$ cat config.mk
export PLATFORM = ihp-sg13g2
export DESIGN_NAME = tone_detector_flat
export DESIGN_NICKNAME = d
export VERILOG_FILES = /design/src/rtl/tone_detector_if.sv /design/src/rtl/tone_detector.sv /design/src/flat_wrapper.sv
export SDC_FILE = /design/constraint.sdc
export NUM_CORES = 1
export LEC_CHECK = 0
export ABC_AREA = 1
export BUFFER_PORTS_ARGS = -buffer_cell sg13g2_buf_2
export CORE_MARGIN = 17
export CORE_UTILIZATION = 45
export CTS_CLUSTER_SIZE = 4
export DETAILED_ROUTE_END_ITERATION = 7
export GPL_TIMING_DRIVEN = 0
export PLACE_DENSITY = 0.65
export REMOVE_ABC_BUFFERS = 1
export SLEW_MARGIN = 25
export SYNTH_ARGS = -nofsm -noshare
export SYNTH_HDL_FRONTEND = slang
export SYNTH_SLANG_ARGS = --single-unit
$ cat constraint.sdc
create_clock -name CLK -period 1.9 [get_ports CLK]
set_input_delay 0.19 -clock CLK [delete_from_list [all_inputs] [get_ports CLK]]
set_output_delay 0.19 -clock CLK [all_outputs]
set_load 0.02 [all_outputs]
$ cat src/rtl/tone_detector_if.sv
// Host read port of the tone detector: three nibble selects and the 4-bit read data.
// LSEL returns the live low nibble and latches a snapshot; HSEL/HHSEL read that snapshot.
interface tone_detector_if;
    logic       LSEL;
    logic       HSEL;
    logic       HHSEL;
    logic [3:0] DOUT;

    modport master (output LSEL, output HSEL, output HHSEL, input DOUT);
    modport slave  (input LSEL, input HSEL, input HHSEL, output DOUT);
endinterface

$ cat src/rtl/tone_detector.sv
// Measures the half-period of an asynchronous square wave in TICK units and returns
// it as nibbles using the tone generator's LSEL/HSEL/HHSEL layout.
module tone_detector #(
    parameter int WIDTH       = 11,
    parameter int MIN_COUNT   = 2,
    parameter int SYNC_STAGES = 2
) (
    input  logic            CLK,
    input  logic            RST_C,
    input  logic            TICK,
    input  logic            SIN,
    tone_detector_if.slave  bus,
    output logic            VALID,
    output logic            NOSIG,
    output logic            NEWR,
    output logic [0:0]      state_dbg
);

    localparam logic [0:0] ST_IDLE  = 1'b0;
    localparam logic [0:0] ST_ARMED = 1'b1;
    localparam logic [WIDTH-1:0] MIN_CNT = WIDTH'(MIN_COUNT);
    localparam logic [WIDTH-1:0] ONE     = WIDTH'(1);

    logic [SYNC_STAGES-1:0] sync_q, sync_d;
    logic                   prev_q, prev_d;
    logic [0:0]             state_q, state_d;
    logic [WIDTH-1:0]       cnt_q, cnt_d;
    logic [WIDTH-1:0]       result_q, result_d;
    logic [WIDTH-1:0]       snap_q, snap_d;
    logic                   valid_q, valid_d;
    logic                   nosig_q, nosig_d;
    logic                   newr_q, newr_d;

    logic                   edge_det;
    logic                   cnt_max;
    logic                   accept;
    logic [3:0]             dout;

    assign edge_det = sync_q[SYNC_STAGES-1] ^ prev_q;
    assign cnt_max  = &cnt_q;
    // Out of IDLE any edge only re-arms; in ARMED short intervals are glitches.
    assign accept   = edge_det && ((state_q == ST_IDLE) || (cnt_q >= MIN_CNT));

    always_comb begin
        sync_d   = {sync_q[SYNC_STAGES-2:0], SIN};
        prev_d   = sync_q[SYNC_STAGES-1];
        state_d  = state_q;
        cnt_d    = cnt_q;
        result_d = result_q;
        valid_d  = valid_q;
        nosig_d  = nosig_q;
        newr_d   = 1'b0;
        snap_d   = bus.LSEL ? result_q : snap_q;

        if (accept) begin
            cnt_d   = '0;
            state_d = ST_ARMED;
            if (state_q == ST_ARMED) begin
                result_d = cnt_q;
                newr_d   = 1'b1;
                valid_d  = 1'b1;
                nosig_d  = 1'b0;
            end
        end else begin
            if (TICK && !cnt_max) begin
                cnt_d = cnt_q + ONE;
            end
            // Saturated counter with no accepted edge: the signal is gone.
            if (cnt_max) begin
                state_d = ST_IDLE;
                valid_d = 1'b0;
                nosig_d = 1'b1;
            end
        end
    end

    always_ff @(posedge CLK or posedge RST_C) begin
        if (RST_C) begin
            sync_q   <= '0;
            prev_q   <= 1'b0;
            state_q  <= ST_IDLE;
            cnt_q    <= '0;
            result_q <= '0;
            snap_q   <= '0;
            valid_q  <= 1'b0;
            nosig_q  <= 1'b0;
            newr_q   <= 1'b0;
        end else begin
            sync_q   <= sync_d;
            prev_q   <= prev_d;
            state_q  <= state_d;
            cnt_q    <= cnt_d;
            result_q <= result_d;
            snap_q   <= snap_d;
            valid_q  <= valid_d;
            nosig_q  <= nosig_d;
            newr_q   <= newr_d;
        end
    end

    // The low nibble is live; upper nibbles come from the snapshot taken on the L read.
    always_comb begin
        dout = 4'd0;
        if (bus.LSEL) begin
            dout = result_q[3:0];
        end else if (bus.HSEL) begin
            dout = snap_q[7:4];
        end else if (bus.HHSEL) begin
            dout = {1'b0, snap_q[WIDTH-1:8]};
        end
    end

    assign bus.DOUT  = dout;
    assign VALID     = valid_q;
    assign NOSIG     = nosig_q;
    assign NEWR      = newr_q;
    assign state_dbg = state_q;

endmodule
$ cat src/flat_wrapper.sv
// flat-port wrapper written by rule: the top's interface ports become plain ports
module tone_detector_flat 
#(
    parameter int WIDTH       = 11,
    parameter int MIN_COUNT   = 2,
    parameter int SYNC_STAGES = 2
)
  (CLK, RST_C, TICK, SIN, VALID, NOSIG, NEWR, state_dbg, bus_LSEL, bus_HSEL, bus_HHSEL, bus_DOUT);
  tone_detector_if bus_i ();
  input  logic CLK;
  input  logic RST_C;
  input  logic TICK;
  input  logic SIN;
  output logic VALID;
  output logic NOSIG;
  output logic NEWR;
  output logic [0:0] state_dbg;
  input wire logic [$bits(bus_i.LSEL)-1:0] bus_LSEL;
  input wire logic [$bits(bus_i.HSEL)-1:0] bus_HSEL;
  input wire logic [$bits(bus_i.HHSEL)-1:0] bus_HHSEL;
  output wire logic [$bits(bus_i.DOUT)-1:0] bus_DOUT;
  assign bus_i.LSEL = bus_LSEL;
  assign bus_i.HSEL = bus_HSEL;
  assign bus_i.HHSEL = bus_HHSEL;
  assign bus_DOUT = bus_i.DOUT;
  tone_detector #(.WIDTH(WIDTH), .MIN_COUNT(MIN_COUNT), .SYNC_STAGES(SYNC_STAGES)) u_core (.CLK(CLK), .RST_C(RST_C), .TICK(TICK), .SIN(SIN), .bus(bus_i), .VALID(VALID), .NOSIG(NOSIG), .NEWR(NEWR), .state_dbg(state_dbg));
endmodule
* Word level (Yosys, flattened, before mapping)
Index checks and enable logic that the tools add are counted.
** Storage, ports and cells
- Memories :: 0
- Latch bits :: 0
- Logic and storage cells :: 37
- Input port bits :: 7
- RAM bits :: 0
- Bits in registers :: 40
- Output and inout bits :: 8
- Bits in read-only memories :: 0
** Cells by class
- Equal/unequal tests :: 1
- Divide/modulo/power cells :: 0
- Add/subtract/negate cells :: 1
- $mul :: 0
- Bitwise operators :: 2
- Mux-type cells :: 14
- Order comparisons :: 1
- Shifts and indexed selects :: 0
- Reduce and logical (&&, ||, !) cells :: 9
** Operators with widths (count)
- two-way mux 11 bit :: 2
- adder 11 x 1 -> 11 bit (second input constant) :: 1
- greater-or-equal comparator 11 x 2 -> 1 bit (second input constant) :: 1
- AND reduction 11 bit :: 1
- two-way mux 1 bit :: 9
- two-way mux 4 bit :: 2
- AND reduction 2 bit :: 2
- nonzero test 2 bit :: 2
- two-way mux 3 bit :: 1
- logical AND 1 bit :: 2
- inequality test 2 x 1 -> 1 bit (second input constant) :: 1
- zero test 1 bit :: 1
- logical OR 1 bit :: 1
- NOT 1 bit :: 1
- bitwise XOR 1 bit :: 1

* Depth between registers and ports, before layout
Gate-level depths: netlist of the first run.
- Depth in word-level cells :: 5
- Depth in mapped cells :: 10
- Mapped depth without buffers :: 10

* Worst setup path before layout of the first run
OpenSTA, ideal clock, no wires.
- Path kind :: reg2reg
- From :: register u_core.cnt_q[1]
- To :: register u_core.cnt_q[1]
- Library setup time :: 120 ps
- Data arrival time :: 1084 ps
- Stages on the path, launching flop included :: 9
- Data required time :: 1780 ps
- Path slack :: 696 ps
- Buffers on the path :: 1
- Clock period less this slack :: 1204 ps
- Cells stage by stage :: dfrbpq_1 -> nand2_2 -> nor3_2 -> nand4_1 -> nor3_2 -> nand3_1 -> buf_4 -> nand3_1 -> nand2_1
** Between the ends
- Cells in the longest elaborated chain, start to end :: 4
- Elaborated cells on any way between the ends :: 10
- Classes of those cells :: add/sub: 1; order compare: 1; mux: 2; reduce/logical: 6
** Ends and longest elaborated chain
- start, declared :: line tone_detector.sv:27 : logic [WIDTH-1:0] cnt_q, cnt_d;
- start signal, assigned :: line tone_detector.sv:92 : cnt_q <= cnt_d;
- greater-or-equal comparator 11 x 2 -> 1 bit / AND reduction 11 bit (equally long branches) :: line tone_detector.sv:42, tone_detector.sv:40
- logical OR 1 bit / zero test 1 bit (equally long branches) :: line tone_detector.sv:42, tone_detector.sv:65
- logical AND 1 bit, on equally long branches :: line tone_detector.sv:42, tone_detector.sv:65
- two-way mux 11 bit / nonzero test 2 bit (equally long branches)
Several ways; a longest one is shown, not always the timed one. The select of a mux whose other input is x is not followed.
A chain may end at the register's enable or synchronous reset.

* Worst setup path in the final report of the first run
- From :: register u_core.cnt_q[1]
- To :: register u_core.cnt_q[4]
The elaborated chain is that of the path after synthesis.

==> results of run 1 <==
## worst max-delay path, cell delays in order (launching register included)
cell and delay, ns:
dfrbpq_1 0.24, nand2_2 0.10, nor3_2 0.17, nand4_1 0.15
buf_2 0.12, nor3_2 0.12, nand3_1 0.19, buf_2 0.18
nand2_2 0.06, buf_2 0.14, nand2_1 0.07, nand2_1 0.04
## synth_stat cells
library cell / n
nand3_1: 14
dfrbpq_1: 36
nor2b_1: 3
nand2_2: 2
nor3_1: 4
mux2_2: 1
nand4_1: 1
inv_2: 1
nand2b_1: 2
buf_1: 3
o21ai_1: 13
buf_4: 1
buf_2: 1
a21oi_1: 9
nor2_2: 2
xor2_1: 2
nor2_1: 20
xnor2_1: 2
mux2_1: 3
a22oi_1: 3
nor3_2: 2
nand2_1: 31
inv_1: 22
## flip-flops by register name, indices dropped and copies added, names as in the netlist
| name | flops |
|---|---|
| u_core.NEWR | 1 |
| u_core.NOSIG | 1 |
| u_core.VALID | 1 |
| u_core.cnt_q | 11 |
| u_core.prev_q | 1 |
| u_core.result_q | 11 |
| u_core.snap_q | 7 |
| u_core.state_dbg | 1 |
| u_core.sync_q | 2 |
## routing by layer
metal	GRT usage [%]	vias to the layer above	share of wire [%]
Metal1	-	677	-
Metal2	15.0	574	57
Metal3	7.79	12	42
Metal4	0.147	0	1.0
Metal5	0	-	0
## stage by stage
stage	power (mW)	worst slack, ns	hold WS [ns]	cell area, um^2
global placement	1.61	0.131	0.185	3050
detailed placement	1.64	0.0349	0.184	3150
global route	2.09	0.0159	0.0275	3340
floorplan	1.53	0.493	0.184	2920
finish	1.99	0.220	0.0524	3340
CTS	2.00	0.0223	0.0439	3300
## layout make-up
cell class	instances	area, um^2	area share, %
clock inverters	4	21.8	0.651
multi-input cells	114	1030	30.8
flip-flops and latches	36	1760	52.7
inverters	23	127	3.80
clock buffers	9	131	3.91
repair buffers	33	270	8.08
## cell families after synthesis
logic type,share of synthesized area (%)
AO/OA/AOI/OAI,7.83
XOR/XNOR,1.96
buffers and inverters,5.81
flip-flops,59.5
multiplexers,2.51
AND/OR/NAND/NOR,22.4
## where the power goes
| group | total [mW] | switching (mW) | internal (mW) |
|---|---|---|---|
| Clock | 0.354 | 0.174 | 0.180 |
| Sequential | 1.28 | 0.0582 | 1.23 |
| Combinational | 0.349 | 0.206 | 0.144 |
## how the worst max path moves through the flow
stage,from,endpoint,slack (ns),depth (start not counted)
6_report,u_core.cnt_q[1]$_DFFE_PP0P_,u_core.cnt_q[4]$_DFFE_PP0P_,0.22,11
5_1_grt,u_core.cnt_q[1]$_DFFE_PP0P_,u_core.cnt_q[4]$_DFFE_PP0P_,0.02,11
4_1_cts,u_core.cnt_q[1]$_DFFE_PP0P_,u_core.cnt_q[7]$_DFFE_PP0P_,0.02,10
3_5_place_dp,u_core.cnt_q[1]$_DFFE_PP0P_,u_core.cnt_q[7]$_DFFE_PP0P_,0.03,10
3_3_place_gp,u_core.cnt_q[1]$_DFFE_PP0P_,u_core.cnt_q[8]$_DFFE_PP0P_,0.13,8
2_1_floorplan,u_core.cnt_q[1]$_DFFE_PP0P_,u_core.cnt_q[1]$_DFFE_PP0P_,0.49,8
## timing repair
item / 4_1_cts / 5_1_grt
gates resized for setup: 0 / 2
setup endpoints to repair: 0 / 8
hold buffers: 0 / 0
setup buffers: 0 / 5
==> impl_metrics.py, run 1 <==
metrics = {
    "drt": {
        "drt-metal2-wl_um": 2680,
        "wl_metal4_um": 49,
        "first_iter_violations": 54,
        "avgViaCountPerCell": 5.77,
        "routed_wl_um": 4690,
        "metal3_length_um": 1960,
        "first_pass_iters": 4,
        "drc": 0,
        "wl_per_cell_um": 21.4,
        "ant_nets": 0,
        "num_vias": 1263,
    },
    "worst_hold_path": {
        "min_from": "SIN",
        "hold_end": "u_core.sync_q[0]$_DFF_PP0_",
        "hold_depth": 1,
        "hp-class": "in2reg",
    },
    "global_routing": {
        "grt_max_degree": 9,
        "grt_usage_pct": 5.50,
        "antenna_found_initial": 0,
        "grt_pass1_wl_um": 7740,
        "grt_pass1_vias": 1285,
        "global_route.overflow_total": 0,
    },
    "yosys": {
        "seq_area_frac_synth_pct": 59.5,
        "syn_area_per_cell_um2": 16.7,
        "syn_inst": 178,
        "netlist_area_um2": 2970,
        "synth-seq-cells": 36,
        "yosysWarnings": 1,
        "yosysTopAreaCellShare_pct": 59.5,
        "synth_cell_type_count": 23,
        "yosysTopAreaCell": "dfrbpq_1",
        "synthTopCellsByArea": "dfrbpq_1 (59%), nand2_1 (7.6%), nor2_1 (4.9%)",
    },
    "sta": {
        "slew_violations": 0,
        "fmax_mhz": 595,
        "fin_crit_sh_pct": 88.4,
        "rsz0062_at_grt": "false",
        "slew_headroom_pct": 89.6,
        "setup_tns_ns": 0,
        "clock_skew_ns": 0.00487,
        "drv_fanout": 0,
        "period_minus_slack_ns": 1.68,
        "tightest_slew_ns": 0.262,
        "hold_violations": 0,
        "setup-violations-final": 0,
    },
    "worst_setup_path": {
        "worstSetupPathType": "reg2reg",
        "reg2reg_setup_slack_ns": 0.22,
        "path_max_fanout": 8,
        "rr_startpoint": "u_core.cnt_q[1]$_DFFE_PP0P_",
        "critPathCaptureType": "flop",
        "critPathArrivalTime_ns": 1.79,
        "cp.required_ns": 2.01,
        "r2r-end": "u_core.cnt_q[4]$_DFFE_PP0P_",
        "ff2ff_path_depth": 11,
        "worst_setup_path_start_kind": "flop",
    },
    "final_layout": {
        "fin_nets": 224,
        "area_delta_synth_final_pct": 12.7,
        "drive_gt1_share_pct": 15.5,
        "fillers": 359,
        "mostFrequentLayoutCell": "dfrbpq_1",
        "final_cell_mix": "dfrbpq_1 (36), nand2_1 (31), inv_1 (26), nor2_1 (20), buf_2 (17)",
        "antenna_cells": 0,
        "final_util_pct": 54.9,
        "final_cells": 219,
    },
    "die": {
        "dieArea_um2": 13300,
        "initial_core_util_pct": 48.7,
        "die_y_um": 115,
        "io-pin-count": 15,
        "well_tap_count": 0,
        "die_w_um": 115,
        "core-area_um2": 6100,
        "row_count": 20,
    },
    "pwr": {
        "ir_worst_vdd_v": 0.00239,
        "p_leak_nw": 182,
        "power_density_nw_per_um2": 594,
    },
    "status": {
        "status": "finished, final reports clean",
    },
    "clocking": {
        "cts.clk_slew.worst_paths_ns": 0.04,
        "cts_tree": "built",
        "clockRootBuffer": "buf_4",
        "htree_levels": 3,
        "cts_buffer_depth": 2,
        "cts_made_buffers": 9,
        "cts.sink_count": 36,
        "clock_latency_ns": 0.23,
    },
    "flow_run": {
        "drv_cap": 0,
    },
    "placed_design": {
        "place.detailed.hpwl_um": 3530,
        "place_congestion": 0.465,
        "dp_cells": 201,
        "port_buffers": 14,
    },
}
Note: power is estimated with default switching activity, not from simulation.
==> run 2, diff against run 1 <==
--- a/config.mk
+++ b/config.mk
@@ -9,10 +9,9 @@
 export BUFFER_PORTS_ARGS = -buffer_cell sg13g2_buf_2
 export CORE_MARGIN = 17
-export CORE_UTILIZATION = 45
+export CORE_UTILIZATION = 60
 export CTS_CLUSTER_SIZE = 4
 export DETAILED_ROUTE_END_ITERATION = 7
 export GPL_TIMING_DRIVEN = 0
-export PLACE_DENSITY = 0.65
-export REMOVE_ABC_BUFFERS = 1
+export PLACE_DENSITY = 0.83
 export SLEW_MARGIN = 25
 export SYNTH_ARGS = -nofsm -noshare
==> constraint.sdc (replaced) <==
create_clock -name CLK -period 1.9 [get_ports CLK]
set_input_delay 0.19 -clock CLK [delete_from_list [all_inputs] [get_ports CLK]]
set_output_delay 0.19 -clock CLK [all_outputs]
set_load 0.05 [all_outputs]
==> run 2 against run 1 <==
Final cell count decreased by 1.4%; first-iteration DRC count increased by 94%; worst setup slack improved by 0.048 ns; global-route usage increased by 1.3 points; core utilization increased by 15 points; power increased by 2.4%; hold slack improved by 0.0073 ns; die area decreased by 18%; count of clock-buffer cells in the layout unchanged; largest power group unchanged; highest routed layer unchanged.
==> impl_metrics.py, run 2 (synthesized netlist as in run 1, its figures left out) <==
metrics = {
    "drt": {
        "routed_wl_um": 4560,
        "drc": 0,
        "num_vias": 1281,
        "first_iter_violations": 105,
        "wl_per_cell_um": 21.1,
        "first_pass_iters": 4,
        "ant_nets": 0,
        "avgViaCountPerCell": 5.93,
    },
    "sta": {
        "setup-violations-final": 0,
        "period_minus_slack_ns": 1.63,
        "slew_headroom_pct": 89.1,
        "clock_skew_ns": 0.00485,
        "hold_ws_ns": 0.0597,
        "tightest_slew_ns": 0.273,
        "slew_violations": 0,
        "setup_tns_ns": 0,
        "fin_crit_sh_pct": 85.9,
        "rsz0062_at_grt": "false",
        "hold_violations": 0,
        "drv_fanout": 0,
        "fmax_mhz": 613,
    },
    "pwr": {
        "p_leak_nw": 104,
        "power_density_nw_per_um2": 612,
        "ir_worst_vdd_v": 0.00597,
        "power_mw": 2.03,
    },
    "clocking": {
        "hold_buffers": 0,
        "cts_tree": "built",
        "postCtsSetupBuffers": 0,
        "cts_made_buffers": 9,
        "cts_buffer_depth": 2,
        "cts.sink_count": 36,
        "clockRootBuffer": "buf_4",
        "clock_latency_ns": 0.22,
        "htree_levels": 3,
        "cts.clk_slew.worst_paths_ns": 0.04,
        "cts.repair.resized": 0,
    },
    "final_layout": {
        "final_area_um2": 3320,
        "antenna_cells": 0,
        "final_cells": 216,
        "drive_gt1_share_pct": 14.8,
        "fin_nets": 221,
        "final_cell_mix": "dfrbpq_1 (36), nand2_1 (31), inv_1 (26), nor2_1 (20), buf_1 (15)",
        "top_regs": "u_core.cnt_q (11), u_core.result_q (11), u_core.snap_q (7)",
        "mostFrequentLayoutCell": "dfrbpq_1",
        "area_delta_synth_final_pct": 12.0,
    },
    "yosys": {
        "syn-num-nets": 185,
    },
    "worst_setup_path": {
        "crit_start": "u_core.cnt_q[1]$_DFFE_PP0P_",
        "critPathArrivalTime_ns": 1.73,
        "cp.required_ns": 2.00,
        "cp-endpoint": "u_core.cnt_q[3]$_DFFE_PP0P_",
        "worst_setup_path_start_kind": "flop",
        "critPathCaptureType": "flop",
        "r2r-end": "u_core.cnt_q[3]$_DFFE_PP0P_",
        "path_cells": "nand2_2, nor3_2, nand4_1, nor3_2, nand3_1, buf_4, buf_1, nand3_1, nand2_1",
        "worstSetupPathType": "reg2reg",
        "rr_startpoint": "u_core.cnt_q[1]$_DFFE_PP0P_",
        "path_max_fanout": 8,
        "reg2reg_setup_slack_ns": 0.27,
        "slowest_stage": "nand4_1",
        "ff2ff_path_depth": 9,
        "slowest_delay_ns": 0.27,
    },
    "global_routing": {
        "grt_pass1_wl_um": 7980,
        "grt_usage_pct": 6.78,
        "antenna_found_initial": 0,
        "global_route.overflow_total": 0,
        "grt_pass1_vias": 1288,
        "grt_max_degree": 9,
    },
    "worst_hold_path": {
        "min_from": "SIN",
        "hp-class": "in2reg",
    },
    "die": {
        "dieArea_um2": 10900,
        "initial_core_util_pct": 62.6,
        "io-pin-count": 15,
        "row_count": 18,
        "die_y_um": 104,
        "die_w_um": 104,
        "well_tap_count": 0,
        "core-area_um2": 4740,
    },
    "placed_design": {
        "place_congestion": 0.467,
        "port_buffers": 13,
        "dp_cells": 203,
        "dpl_cell_area_um2": 3170,
        "place.detailed.hpwl_um": 3500,
    },
    "status": {
        "status": "finished, final reports clean",
    },
    "flow_run": {
        "drv_cap": 0,
    },
}
-- run 2: changes by cell type in the layout (fill, tap and decap cells not counted), sizes merged --
cell | previous run | this run
buf | 42 | 39
-- run 2: worst max-delay path, delay by kind of cell (launching register included) --
family	cells	cell delay, ns
flip-flops	1	0.24
AND/OR/NAND/NOR	7	0.99
buffers and inverters	2	0.28
-- run 2: worst min-delay path by stage --
stage / endpoint / cells past startpoint
4_1_cts: u_core.sync_q[0]$_DFF_PP0_ / 1
2_1_floorplan: u_core.sync_q[1]$_DFF_PP0_ / 0
3_5_place_dp: u_core.sync_q[1]$_DFF_PP0_ / 0
5_1_grt: u_core.sync_q[0]$_DFF_PP0_ / 1
6_report: u_core.sync_q[0]$_DFF_PP0_ / 1
3_3_place_gp: u_core.sync_q[1]$_DFF_PP0_ / 0
-- run 2: cell type report --
cell class	count	area [um^2]
plain buffers	5	45.4
clock buffers	9	131
clock inverters	4	21.8
fillers	230	1410
inverters	23	127
multi-input cells	114	1030
flip-flops and latches	36	1760
repair buffers	25	205
-- run 2: through the flow --
step           utilization [%]  setup WS (ns)
2_1_floorplan                -          0.641
3_3_place_gp              65.1          0.524
3_5_place_dp              67.0          0.295
4_1_cts                   70.2          0.276
5_1_grt                   70.2          0.103
6_report                  70.2          0.268
-- run 2: report_power, final --
| part | internal, mW | switching (mW) |
|---|---|---|
| Combinational | 0.148 | 0.254 |
| Clock | 0.180 | 0.167 |
| Sequential | 1.23 | 0.0594 |
| Total | 1.55 | 0.480 |
-- run 2: layer usage --
metal / GRT usage (%) / vias up / wire length, um / part of all wire [%]
Metal4: 0 / 0 / 141 / 3.1
Metal1: - / 673 / - / -
Metal3: 9.69 / 34 / 1890 / 41
Metal5: 0 / - / 0 / 0
Metal2: 18.6 / 574 / 2530 / 55
==> run 3, diff against run 2 <==
CTS_BUF_LIST = sg13g2_buf_16   (was default)
==> run 3 against run 2 <==
Sequential power is essentially flat; routed wire length increased by 10%; combinational power grew 2%; worst setup slack worse by 0.0097 ns; final area rose by 8.4%; via count increased by 6.6%; count of clock-buffer cells in the layout unchanged; global-route usage is 0.63 points higher; clock power grew to 2.7 times the previous value.
==> impl_metrics.py, run 3 (synthesized netlist as in run 1, its figures left out) <==
metrics = {
    "status": {
        "status": "finished, final reports clean",
    },
    "final_layout": {
        "seq_area_um2": 1760,
        "final_area_um2": 3600,
        "fin_nets": 221,
        "final_cell_mix": "dfrbpq_1 (36), nand2_1 (31), inv_1 (26), nor2_1 (20), buf_1 (15)",
        "multi_input_area_um2": 1030,
        "mostFrequentLayoutCell": "dfrbpq_1",
        "fillers": 207,
        "top_regs": "u_core.cnt_q (11), u_core.result_q (11), u_core.snap_q (7)",
        "antenna_cells": 0,
        "area_delta_synth_final_pct": 21.4,
        "drive_gt1_share_pct": 14.8,
    },
    "sta": {
        "hold_ws_ns": 0.117,
        "tightest_slew_ns": 0.270,
        "drv_fanout": 0,
        "fmax_mhz": 609,
        "fin_crit_sh_pct": 86.4,
        "rsz0062_at_grt": "false",
        "slew_violations": 0,
        "slew_headroom_pct": 89.2,
        "setup-violations-final": 0,
        "period_minus_slack_ns": 1.64,
        "clock_skew_ns": 0.00717,
        "hold_violations": 0,
        "setup_tns_ns": 0,
    },
    "drt": {
        "drc": 0,
        "ant_nets": 0,
        "wl_metal4_um": 256,
        "drt-metal2-wl_um": 2760,
        "routed_wl_um": 5030,
        "first_iter_violations": 87,
        "avgViaCountPerCell": 6.32,
        "wl_per_cell_um": 23.3,
        "num_vias": 1366,
        "first_pass_iters": 4,
        "metal3_length_um": 2000,
    },
    "flow_run": {
        "drv_cap": 0,
    },
    "clocking": {
        "clockRootBuffer": "buf_16",
        "postCtsSetupBuffers": 0,
        "cts_buffer_depth": 2,
        "hold_buffers": 0,
        "cts.clk_slew.worst_paths_ns": 0.02,
        "cts_made_buffers": 9,
        "cts.repair.resized": 0,
        "cts.sink_count": 36,
        "cts_tree": "built",
        "clock_latency_ns": 0.16,
        "htree_levels": 3,
    },
    "worst_setup_path": {
        "slowest_delay_ns": 0.27,
        "path_cells": "nand2_2, nor3_2, nand4_1, nor3_2, nand3_1, buf_4, buf_1, nand3_1, nand2_1",
        "path_max_fanout": 8,
        "worst_setup_path_start_kind": "flop",
        "cp.required_ns": 1.94,
        "worstSetupPathType": "reg2reg",
        "critPathCaptureType": "flop",
        "critPathArrivalTime_ns": 1.68,
        "slowest_stage": "nand4_1",
    },
    "die": {
        "die_w_um": 104,
        "core-area_um2": 4740,
        "dieArea_um2": 10900,
        "io-pin-count": 15,
        "well_tap_count": 0,
        "initial_core_util_pct": 62.6,
        "row_count": 18,
        "die_y_um": 104,
    },
    "placed_design": {
        "port_buffers": 13,
        "place_congestion": 0.467,
        "dpl_cell_area_um2": 3170,
        "place.detailed.hpwl_um": 3500,
    },
    "pwr": {
        "ir_worst_vdd_v": 0.00514,
        "power_density_nw_per_um2": 736,
        "p_leak_nw": 95.9,
    },
    "global_routing": {
        "grt_pass1_vias": 1345,
        "antenna_found_initial": 0,
        "grt_max_degree": 9,
        "grt_usage_pct": 7.41,
        "global_route.overflow_total": 0,
        "grt_pass1_wl_um": 8640,
    },
    "worst_hold_path": {
        "hp-class": "in2reg",
    },
    "yosys": {
        "syn-num-nets": 185,
    },
}
## run 3: layer usage
metal	part of all wire (%)	track usage, %	up-vias
Metal1	-	-	677
Metal2	55	21.3	634
Metal4	5.1	0.181	2
Metal5	0.060	0	-
Metal3	40	9.76	53
## run 3: stage by stage
stage                     total power, mW  worst slack [ns]  utilization (%)  instances
after floorplan                      1.57             0.641                -        178
after global placement               1.66             0.524             65.1        191
after detailed placement             1.70             0.295             67.0        203
after CTS                            2.66             0.274             76.1        216
after global routing                 2.75            0.0938             76.1        216
final                                2.65             0.258             76.1        216
## run 3: final cells by class
cell class              instances  share of cell area, %
clock inverters                 4                  0.605
plain buffers                   5                   1.26
clock buffers                   9                   11.3
multi-input cells             114                   28.6
flip-flops and latches         36                   49.0
repair buffers                 25                   5.69
inverters                      23                   3.53
## run 3: worst paths after layout
path | from | endpoint | slack, ns | cells after the start
max reg2reg | u_core.cnt_q[1]$_DFFE_PP0P_ | u_core.cnt_q[3]$_DFFE_PP0P_ | 0.26 | 9
min reg2reg | u_core.sync_q[0]$_DFF_PP0_ | u_core.sync_q[1]$_DFF_PP0_ | 0.20 | 0
min | SIN | u_core.sync_q[0]$_DFF_PP0_ | 0.12 | 1
min in group asynchronous | RST_C | u_core.snap_q[9]$_DFFE_PP0P_ | 0.38 | 3
max in group asynchronous | RST_C | u_core.NEWR$_DFF_PP0_ | 1.00 | 5
max | u_core.cnt_q[1]$_DFFE_PP0P_ | u_core.cnt_q[3]$_DFFE_PP0P_ | 0.26 | 9
## run 3: where the power goes
group          internal, mW  switching [mW]
Combinational         0.148           0.261
Clock                 0.693           0.253
Sequential             1.23          0.0640
Total                  2.07           0.578
## run 3: worst max-delay path, delay by kind of cell, from the launching register on
family | cells | cell delay (ns)
AND/OR/NAND/NOR | 7 | 1.01
flip-flops | 1 | 0.23
buffers and inverters | 2 | 0.27
